$ cat src/rtl/uart_tx_arbiter.sv
// Round-robin arbiter that shares one UART transmitter among NREQ byte producers,
// with optional burst lock per grant and a watchdog on the transmitter's done tick.
module uart_tx_arbiter #(
    parameter int NREQ        = 4,
    parameter int DBIT        = 8,
    parameter int MAX_BURST   = 4,
    parameter int TIMEOUT_CYC = 16384
) (
    input  logic                 clk,
    input  logic                 reset,
    input  logic [NREQ-1:0]      req_valid,
    input  logic [NREQ*DBIT-1:0] req_data,
    output logic [NREQ-1:0]      req_ack,
    output logic                 tx_start,
    output logic [DBIT-1:0]      t_data,
    input  logic                 tx_done,
    output logic [NREQ-1:0]      grant,
    output logic                 busy,
    output logic                 timeout,
    output logic [1:0]           dbg_state_o
);

    localparam int LW  = (NREQ > 1) ? $clog2(NREQ) : 1;
    localparam int WDW = (TIMEOUT_CYC > 0) ? $clog2(TIMEOUT_CYC + 1) : 1;
    localparam logic [WDW-1:0] WD_LAST   = WDW'((TIMEOUT_CYC > 0) ? TIMEOUT_CYC - 1 : 0);
    localparam logic [3:0]     BURST_MAX = 4'(MAX_BURST);

    // Handshake: a byte is taken from requester i on the edge that raises req_ack[i];
    // the requester must hold req_data slice i stable while req_valid[i] is high until then.
    typedef enum logic [1:0] {
        S_IDLE  = 2'd0,
        S_START = 2'd1,
        S_WAIT  = 2'd2
    } state_t;

    state_t          state_q, state_d;
    logic [NREQ-1:0] req_ack_q, req_ack_d;
    logic            tx_start_q, tx_start_d;
    logic [DBIT-1:0] t_data_q, t_data_d;
    logic [NREQ-1:0] grant_q, grant_d;
    logic            busy_q, busy_d;
    logic            timeout_q, timeout_d;
    logic [LW-1:0]   last_q, last_d;
    logic [LW-1:0]   owner_q, owner_d;
    logic [3:0]      burst_q, burst_d;
    logic [WDW-1:0]  wdog_q, wdog_d;

    logic            win_found;
    logic [LW-1:0]   win_idx;
    logic [LW-1:0]   scan_idx;
    logic [DBIT-1:0] win_data;
    logic [DBIT-1:0] own_data;

    // Scan starts just after the previous owner so every requester gets a turn.
    always_comb begin
        win_found = 1'b0;
        win_idx   = '0;
        scan_idx  = '0;
        for (int k = 1; k <= NREQ; k++) begin
            scan_idx = LW'((int'(last_q) + k) % NREQ);
            if (!win_found && req_valid[scan_idx]) begin
                win_found = 1'b1;
                win_idx   = scan_idx;
            end
        end
    end

    always_comb begin
        win_data = '0;
        own_data = '0;
        for (int i = 0; i < NREQ; i++) begin
            if (LW'(i) == win_idx) win_data = req_data[i*DBIT +: DBIT];
            if (LW'(i) == owner_q) own_data = req_data[i*DBIT +: DBIT];
        end
    end

    always_comb begin
        state_d    = state_q;
        req_ack_d  = '0;
        tx_start_d = 1'b0;
        t_data_d   = t_data_q;
        grant_d    = grant_q;
        timeout_d  = 1'b0;
        last_d     = last_q;
        owner_d    = owner_q;
        burst_d    = burst_q;
        wdog_d     = wdog_q;

        case (state_q)
            S_IDLE: begin
                if (win_found) begin
                    t_data_d          = win_data;
                    grant_d           = '0;
                    grant_d[win_idx]  = 1'b1;
                    req_ack_d[win_idx] = 1'b1;
                    tx_start_d        = 1'b1;
                    owner_d           = win_idx;
                    burst_d           = 4'd1;
                    state_d           = S_START;
                end
            end
            S_START: begin
                wdog_d  = '0;
                state_d = S_WAIT;
            end
            S_WAIT: begin
                if (wdog_q != {WDW{1'b1}}) wdog_d = wdog_q + 1'b1;
                if (tx_done) begin
                    if (req_valid[owner_q] && (burst_q < BURST_MAX)) begin
                        t_data_d           = own_data;
                        req_ack_d[owner_q] = 1'b1;
                        tx_start_d         = 1'b1;
                        burst_d            = burst_q + 4'd1;
                        state_d            = S_START;
                    end else begin
                        last_d  = owner_q;
                        grant_d = '0;
                        state_d = S_IDLE;
                    end
                end else if ((TIMEOUT_CYC != 0) && (wdog_q == WD_LAST)) begin
                    // The byte in flight is dropped; the owner must re-request.
                    timeout_d = 1'b1;
                    last_d    = owner_q;
                    grant_d   = '0;
                    state_d   = S_IDLE;
                end
            end
            default: begin
                grant_d = '0;
                state_d = S_IDLE;
            end
        endcase

        busy_d = (state_d != S_IDLE);
    end

    always_ff @(posedge clk or negedge reset) begin
        if (!reset) begin
            state_q    <= S_IDLE;
            req_ack_q  <= '0;
            tx_start_q <= 1'b0;
            t_data_q   <= '0;
            grant_q    <= '0;
            busy_q     <= 1'b0;
            timeout_q  <= 1'b0;
            last_q     <= LW'(NREQ - 1);
            owner_q    <= '0;
            burst_q    <= '0;
            wdog_q     <= '0;
        end else begin
            state_q    <= state_d;
            req_ack_q  <= req_ack_d;
            tx_start_q <= tx_start_d;
            t_data_q   <= t_data_d;
            grant_q    <= grant_d;
            busy_q     <= busy_d;
            timeout_q  <= timeout_d;
            last_q     <= last_d;
            owner_q    <= owner_d;
            burst_q    <= burst_d;
            wdog_q     <= wdog_d;
        end
    end

    assign req_ack     = req_ack_q;
    assign tx_start    = tx_start_q;
    assign t_data      = t_data_q;
    assign grant       = grant_q;
    assign busy        = busy_q;
    assign timeout     = timeout_q;
    assign dbg_state_o = state_q;

endmodule

$ cat config.mk
export PLATFORM = ihp-sg13g2
export DESIGN_NAME = uart_tx_arbiter
export DESIGN_NICKNAME = d
export VERILOG_FILES = /design/src/rtl/uart_tx_arbiter.sv
export SDC_FILE = /design/constraint.sdc
export NUM_CORES = 1
export LEC_CHECK = 0
export BUFFER_PORTS_ARGS = -buffer_cell sg13g2_buf_2
export CAP_MARGIN = 20
export CORE_MARGIN = 20
export CORE_UTILIZATION = 35
export DETAILED_ROUTE_END_ITERATION = 8
export PLACE_DENSITY = 0.62
export RECOVER_POWER = 25
export SYNTH_ARGS = -nofsm -noshare
export SYNTH_HDL_FRONTEND = slang
export SYNTH_SLANG_ARGS = --single-unit
$ cat constraint.sdc
create_clock -name clk -period 1.33 [get_ports clk]
set_input_delay 0 -clock clk [delete_from_list [all_inputs] [get_ports clk]]
set_output_delay 0 -clock clk [all_outputs]
set_load 0.01 [all_outputs]
==> flow_summary_export.csv, run 1 <==
group,metric,value,unit
outcome,status,"finished clean",
synthesis,syn-cell-area,4650,um^2
power,leakagePower,460,nW
power,power.total,5.10,mW
global_route,grt_start_max_net_pins,9,
clock_network,insertion_delay,230,ps
clock_network,clock-sinks,43,
routing,metal4_length,170,um
routing,wl,9640,um
routing,num_vias,2286,
power,clock_power_share,0.109,
floorplanning,die_x,155,um
timing,hold_violations,0,
timing,drv_fanout,0,
worst_setup_path,worstPathArrival,1410,ps
min_path,hold_class,"input port to register",
finish,layout.cells.non_filler,376,
finish,seq_area,2110,um^2
worst_setup_path,endpoint_kind,"register",
floorplanning,die_h,155,um
timing,min_period,1300,ps
power,power_frac_comb,0.416,
timing,fmax,771,MHz
routing,wl_metal3,4460,um
worst_setup_path,path_class,"register to register",
synthesis,synth_flop_cell,"dfrbpq_1",
worst_setup_path,endpoint,"t_data[5]",
power,ir_worst_vdd,14300,uV
floorplanning,nWellTaps,0,
clock_network,clockBufferDepth,2,
global_route,antenna_found_initial,0,
place,hpwlAfterDp,7440,um
timing,rsz0062_at_grt,"true",
routing,drtPass1Iterations,5,
clock_network,cts-root-buf,"buf_4",
routing,viasPerCell,6.08,
floorplanning,io_pins,60,
synthesis,synth_warnings,1,
finish,fin_util,0.445,
synthesis,synth_cells,272,
synthesis,yosysSeqAreaShare,0.453,
worst_setup_path,reg2reg_from,"last_q[1]",
timing,fin_tns_setup,0,ps
clock_network,clkTransAtPathRegs,50,ps
worst_setup_path,cp-startpoint,"last_q[1]",
worst_setup_path,ff2ff_setup_slack,30,ps
timing,hold_slack,108,ps
global_route,grtUsageTotal,0.0544,
finish,drive_above_1_share,0.247,
routing,drt.antenna.violating_nets,0,
place,dpl.cell_count,357,
timing,period_share,0.975,
synthesis,synth_nets,311,
worst_setup_path,crit_path_start_kind,"register",
routing,dr.first_iter.drc_count,74,
finish,areaGrowthSynthToFinish,20.4,%
clock_network,cts_buffers,9,
worst_setup_path,critical_path_required,1450,ps
synthesis,syn_avg_cell_area,17.1,um^2
floorplanning,dieArea,24100,um^2
routing,route.detailed.drc,0,
timing,tightestPinTransition,237,ps
global_route,grt_pass1_vias,2348,
synthesis,synth.top_cells.by_area,"dfrbpq_1 (45%), mux4_1 (7.4%), o21ai_1 (6.6%)",
worst_setup_path,cp_max_fo,4,
finish,diodes,0,
synthesis,synth.top_cell.area_share,0.453,
synthesis,synth_top_cell_by_area,"dfrbpq_1",
routing,wl_per_cell,25.6,um
synthesis,synth.top_cells.by_count,"dfrbpq_1 (43), o21ai_1 (34), a21oi_1 (25)",
timing,drv_slew,0,
finish,multi_input_area,2320,um^2
finish,nFillCells,786,
timing,setup_viol,0,
clock_network,cts_tree,"built",
place,portBuffers,59,
floorplanning,initial_core_util,0.370,
routing,wirelength_metal2,5010,um
floorplanning,core_area,12600,um^2
timing,fin_worst_skew,6.95,ps
worst_setup_path,ff2ff_path_depth,8,
power,intPower,3.61,mW
timing,relSlewSlack,0.905,
power,power.share.switching,0.292,
power,power.share.sequential,0.475,
clock_network,h-tree-depth,3,
power,p_switching,1.49,mW
finish,nets,412,
worst_setup_path,regToRegEndpoint,"t_data[5]",
place,gp_congestion,0.538,
synthesis,ys_ff_latch,43,
power,power_density,910,nW/um^2
global_route,grt_overflow_total,0,
flow_run,drv_cap,0,
synthesis,yosysUniqueCellTypes,30,
floorplanning,num_rows,29,
global_route,grt_pass1_wl,14700,um
synthesis,yosysMostFrequentCell,"dfrbpq_1",
==> kinds of logic after synthesis <==
group                  synth area share
AO/OA/AOI/OAI                     0.148
AND/OR/NAND/NOR                   0.200
multiplexers                      0.146
flip-flops                        0.453
buffers and inverters            0.0496
XOR/XNOR                        0.00312
==> cells in the final DEF (no fill, tap or decap), drive strengths merged <==
cell and count:
a21o 4, a21oi 25, a221oi 4, a22oi 4, and2 9, and3 5
and4 5, buf 112, dfrbpq 43, dlygate4sd3 1, inv 18, mux2 18
mux4 9, nand2 19, nand2b 15, nand3 8, nand3b 1, nand4 2
nor2 19, nor2b 6, nor3 11, o21ai 34, or2 3, xnor2 1
==> cell type report <==
class,instances,area share
inverter,13,0.0130
multi-input combinational,202,0.414
timing repair buffer,104,0.168
clock buffer,9,0.0233
clock inverter,5,0.00486
sequential,43,0.378
==> state kept, by name (all words and copies together) (netlist names) <==
signal / cells
wdog_q: 15
t_data: 8
burst_q: 4
grant: 4
req_ack: 4
last_q: 2
owner_q: 2
busy: 1
dbg_state_o: 1
timeout: 1
tx_start: 1
==> critical path, stage by stage, from the launching register on <==
cell and delay [ps]:
dfrbpq_2 200, nand2b_1 100, a21o_1 120, a221oi_1 180, buf_2 140, buf_2 100
mux2_2 180, o21ai_1 90, o21ai_1 70
==> worst min-delay path by stage <==
stage               slack [ps]         to         start  cells past startpoint
floorplan                   60    timeout       tx_done                      1
global placement           160    timeout       tx_done                      2
detailed placement         160    timeout       tx_done                      2
CTS                         30  t_data[5]         reset                      1
global route                90  t_data[3]  req_data[19]                      4
finish                     110  t_data[5]   req_data[5]                      4
==> stage by stage <==
stage                     setup WS [ps]  cell area, um^2
after floorplan                   0.850             4650
after global placement            -17.8             5360
after detailed placement          -37.0             5360
after CTS                          4.30             5560
after global routing              -47.3             5600
final                              32.6             5600
==> layer usage <==
layer	GRT usage	share of wire	vias to the layer above
Metal1	-	-	1222
Metal2	0.130	0.52	1021
Metal3	0.0918	0.46	39
Metal4	0	0.018	4
Metal5	0	0.00073	-
==> timing repair <==
item	CTS	global route
hold buffers	1	0
hold endpoints to repair	1	0
pin swaps	0	10
endpoints found under the setup margin	6	14
gates resized for setup	1	9
setup buffers	2	2
==> power groups by stage <==
stage	clock (mW)	combinational [mW]	sequential (mW)
6_report	0.556	2.12	2.42
5_1_grt	0.630	2.33	2.45
4_1_cts	0.576	2.11	2.41
3_5_place_dp	0	2.08	2.44
3_3_place_gp	0	2.05	2.43
2_1_floorplan	0	1.39	2.45
(Power assumes the default switching activity.)
==> inputs of run 2 (changes only) <==
- REMOVE_ABC_BUFFERS: unset -> 1
==> flow_summary_export.csv, run 2 (synthesis gave the netlist of run 1 again) <==
group,metric,value,unit
outcome,status,"complete, but fails checks",
outcome,violations,"negative setup slack",
global_route,grt_pass1_vias,2434,
floorplanning,dieArea,24100,um^2
timing,drv_slew,0,
worst_setup_path,critical_path_required,1440,ps
finish,seq_area,2110,um^2
global_route,grtUsageTotal,0.0562,
floorplanning,initial_core_util,0.370,
routing,dr.first_iter.drc_count,78,
finish,nets,418,
timing,drv_fanout,0,
finish,fin_area,5580,um^2
routing,wl_metal3,4470,um
power,power_density,901,nW/um^2
global_route,grt_pass1_wl,15200,um
min_path,hold_depth,4,
clock_network,h-tree-depth,3,
routing,wl,9580,um
worst_setup_path,worstPathArrival,1450,ps
finish,final_cell_mix,"buf_1 (57), buf_2 (50), dfrbpq_1 (41)",
routing,drtPass1Iterations,4,
timing,fin_worst_skew,6.39,ps
worst_setup_path,cp_max_fo,8,
clock_network,cts_buffers,9,
global_route,grt_overflow_total,0,
worst_setup_path,ff2ff_setup_slack,-10,ps
flow_run,drv_cap,0,
power,leakagePower,459,nW
floorplanning,core_area,12600,um^2
worst_setup_path,regToRegEndpoint,"t_data[7]",
timing,tightestPinTransition,220,ps
floorplanning,io_pins,60,
timing,min_period,1340,ps
power,ir_worst_vdd,6980,uV
timing,fin_ws,-13.8,ps
min_path,hold_end,"t_data[6]",
worst_setup_path,path_class,"register to register",
floorplanning,die_h,155,um
timing,period_share,1.01,
worst_setup_path,endpoint_kind,"register",
timing,fin_tns_setup,-33.8,ps
finish,drive_above_1_share,0.188,
floorplanning,nWellTaps,0,
place,hpwlAfterDp,7530,um
worst_setup_path,reg2reg_from,"last_q[1]",
finish,diodes,0,
clock_network,cts-root-buf,"buf_4",
min_path,min_from,"req_data[22]",
clock_network,clock-sinks,43,
finish,multi_input_area,2310,um^2
place,dpl_cell_area,5350,um^2
clock_network,clockBufferDepth,2,
routing,wl_per_cell,25.1,um
worst_setup_path,crit_path_start_kind,"register",
finish,areaGrowthSynthToFinish,19.9,%
min_path,hold_class,"input port to register",
finish,nFillCells,795,
place,portBuffers,59,
global_route,antenna_found_initial,0,
timing,rsz0062_at_grt,"true",
global_route,grt_start_max_net_pins,9,
timing,hold_violations,0,
floorplanning,num_rows,29,
routing,wirelength_metal2,4940,um
clock_network,cts_tree,"built",
clock_network,clkTransAtPathRegs,50,ps
finish,final_common_cell,"buf_1",
clock_network,insertion_delay,230,ps
routing,viasPerCell,6.06,
timing,fmax,744,MHz
routing,drt.antenna.violating_nets,0,
finish,largest_register,"wdog_q",
routing,num_vias,2315,
routing,metal4_length,168,um
timing,setup_viol,5,
timing,relSlewSlack,0.912,
worst_setup_path,ff2ff_path_depth,8,
routing,route.detailed.drc,0,
place,gp_congestion,0.574,
finish,largest_reg_flops,15,
floorplanning,die_x,155,um
-- run 2: timing repair --
action | in CTS | in global routing
endpoints found under the setup margin | 7 | 15
hold buffers | 2 | 0
resized for setup | 1 | 3
setup buffers | 4 | 4
pin swaps | 1 | 10
endpoints found under the hold margin | 4 | 0
gates cloned | 0 | 0
-- run 2: report_power, final --
part	internal (mW)	total, mW	switching [mW]
clock network	0.260	0.566	0.306
logic	0.990	2.03	1.04
registers	2.28	2.43	0.150
total	3.53	5.03	1.50
-- run 2: metal layers --
layer	vias to the layer above	part of all wire	track usage
Metal1	1241	-	-
Metal2	1048	0.52	0.134
Metal3	24	0.47	0.0952
Metal4	2	0.018	0
Metal5	-	0.00010	0
-- run 2: stage by stage --
| stage | power (mW) | setup slack [ps] | util | hold WS [ps] | instances |
|---|---|---|---|---|---|
| 2_1_floorplan | 3.74 | -688 | - | 58.7 | 258 |
| 6_report | 5.03 | -13.8 | 0.444 | 109 | 382 |
| 4_1_cts | 5.09 | 11.5 | 0.443 | 96.4 | 378 |
| 3_3_place_gp | 4.47 | 37.2 | 0.425 | 165 | 358 |
| 5_1_grt | 5.34 | -103 | 0.444 | 103 | 382 |
| 3_5_place_dp | 4.51 | -66.9 | 0.425 | 160 | 358 |
-- run 2: final cells by class --
cell class	count	area share
clock inverters	5	0.00488
multi-input cells	202	0.415
clock buffers	9	0.0234
flip-flops and latches	43	0.378
repair buffers	110	0.166
inverters	13	0.0130
-- run 2: worst max path at each step --
| stage | startpoint | end | cells after the start |
|---|---|---|---|
| after floorplan | last_q[1] | t_data[5] | 6 |
| after global routing | last_q[1] | t_data[3] | 8 |
| after global placement | last_q[1] | t_data[0] | 8 |
| final | last_q[1] | t_data[7] | 8 |
| after detailed placement | last_q[1] | t_data[0] | 8 |
| after CTS | last_q[1] | t_data[7] | 8 |
-- run 2: critical path: stages, from the launching register on --
cell	delay, ps
dfrbpq_2	200
nand2b_1	110
a21o_1	120
a221oi_1	180
buf_2	160
buf_8	110
mux2_2	180
o21ai_1	90
o21ai_1	80
==> inputs of run 3 (changes only) <==
- CAP_MARGIN: 20 -> 30
- PLACE_DENSITY: 0.62 -> 0.6
- clock period: 1.33 -> 1.5 ns (I/O delays scaled with it)
==> flow_summary_export.csv, run 3 (synthesis gave the netlist of run 1 again) <==
group,metric,value,unit
clock_network,clockBufferDepth,2,
clock_network,cts_buffers,9,
routing,wl_metal3,4540,um
global_route,use_metal2,0.122,
timing,period_share,0.922,
routing,drtPass1Iterations,4,
timing,tightestPinTransition,339,ps
routing,wirelength_metal2,4670,um
routing,wl_per_cell,25.6,um
worst_setup_path,cp_max_fo,8,
clock_network,clkTransAtPathRegs,40,ps
power,power_density,803,nW/um^2
place,portBuffers,59,
finish,largest_reg_flops,15,
routing,viasPerCell,6.21,
floorplanning,io_pins,60,
routing,route.detailed.drc,0,
finish,diodes,0,
clock_network,cts_tree,"built",
global_route,antenna_found_initial,0,
finish,largest_register,"wdog_q",
power,ir_worst_vdd,5370,uV
timing,setup_viol,0,
floorplanning,initial_core_util,0.370,
finish,areaGrowthSynthToFinish,16.9,%
place,gp_congestion,0.573,
timing,drv_fanout,0,
worst_setup_path,endpoint_kind,"register",
floorplanning,core_area,12600,um^2
worst_setup_path,crit_path_start_kind,"register",
power,leakagePower,469,nW
place,hpwlAfterDp,7330,um
global_route,grt.metal4_usage,0,
power,power.total,4.37,mW
finish,drive_above_1_share,0.178,
routing,num_vias,2268,
finish,final_common_cell,"buf_1",
routing,wl,9340,um
clock_network,insertion_delay,230,ps
clock_network,h-tree-depth,3,
timing,hold_slack,112,ps
floorplanning,num_rows,29,
floorplanning,die_h,155,um
floorplanning,nWellTaps,0,
global_route,grt_overflow_total,0,
routing,dr.first_iter.drc_count,72,
routing,metal4_length,134,um
finish,final_cell_mix,"buf_1 (45), buf_2 (44), dfrbpq_1 (43)",
min_path,hold_class,"input port to register",
routing,drt.antenna.violating_nets,0,
global_route,grt_start_max_net_pins,9,
finish,nets,401,
global_route,gr-usage-metal3,0.0966,
timing,min_period,1380,ps
global_route,grtUsageTotal,0.0540,
flow_run,drv_cap,0,
outcome,status,"finished clean",
floorplanning,die_x,155,um
worst_setup_path,worstPathArrival,1500,ps
global_route,grt_pass1_vias,2406,
clock_network,clock-sinks,43,
timing,hold_violations,0,
worst_setup_path,critical_path_required,1610,ps
timing,drv_slew,0,
timing,fmax,723,MHz
floorplanning,dieArea,24100,um^2
worst_setup_path,path_class,"register to register",
timing,fin_worst_skew,4.02,ps
clock_network,cts-root-buf,"buf_4",
global_route,grt_pass1_wl,14600,um
timing,relSlewSlack,0.865,
global_route,grt_busiest_layer,"Metal2",
run 3: per-stage QoR:
stage	TNS (ps)	std cells	area, um^2	worst slack [ps]	utilization
finish	0	365	5440	117	0.432
detailed placement	0	349	5270	78.9	0.419
global placement	0	349	5270	130	0.419
global route	-0.0780	365	5440	-0.0780	0.432
floorplan	-6720	258	4490	-518	-
CTS	0	365	5460	62.8	0.434
run 3: metal layers:
metal | up-vias | part of all wire
Metal5 | - | 0
Metal4 | 0 | 0.014
Metal3 | 24 | 0.49
Metal2 | 1044 | 0.50
Metal1 | 1200 | -
run 3: repair_timing:
item	4_1_cts	5_1_grt
endpoints found under the hold margin	3	0
hold buffers	2	0
resized for setup	0	2
setup buffers	0	0
setup endpoints to repair	0	4
run 3: critical path, cell delays in order, from the launching register on:
cell	delay, ps
dfrbpq_1	230
nand2b_1	120
a21o_1	120
a221oi_1	150
buf_4	160
buf_4	140
mux2_2	190
o21ai_1	90
o21ai_1	60
run 3: final timing paths:
kind,startpoint,cells past startpoint,slack (ps),to
max in group asynchronous,reset,4,540,tx_start
hold / removal,req_data[5],4,110,t_data[5]
hold reg to reg,burst_q[3],1,280,burst_q[3]
min in group asynchronous,reset,2,400,req_ack[1]
setup reg to reg,last_q[1],8,120,t_data[3]
setup / recovery,last_q[1],8,120,t_data[3]
run 3: final cells by class:
cell class / count / area [um^2]
sequential: 43 / 2110
clock buffer: 9 / 131
timing repair buffer: 93 / 787
fill: 787 / 7140
inverter: 13 / 72.6
multi-input combinational: 202 / 2310
clock inverter: 5 / 27.2
run 3: where the power goes:
part | internal [mW] | switching (mW)
clock | 0.230 | 0.262
sequential | 2.01 | 0.147
combinational | 0.824 | 0.888
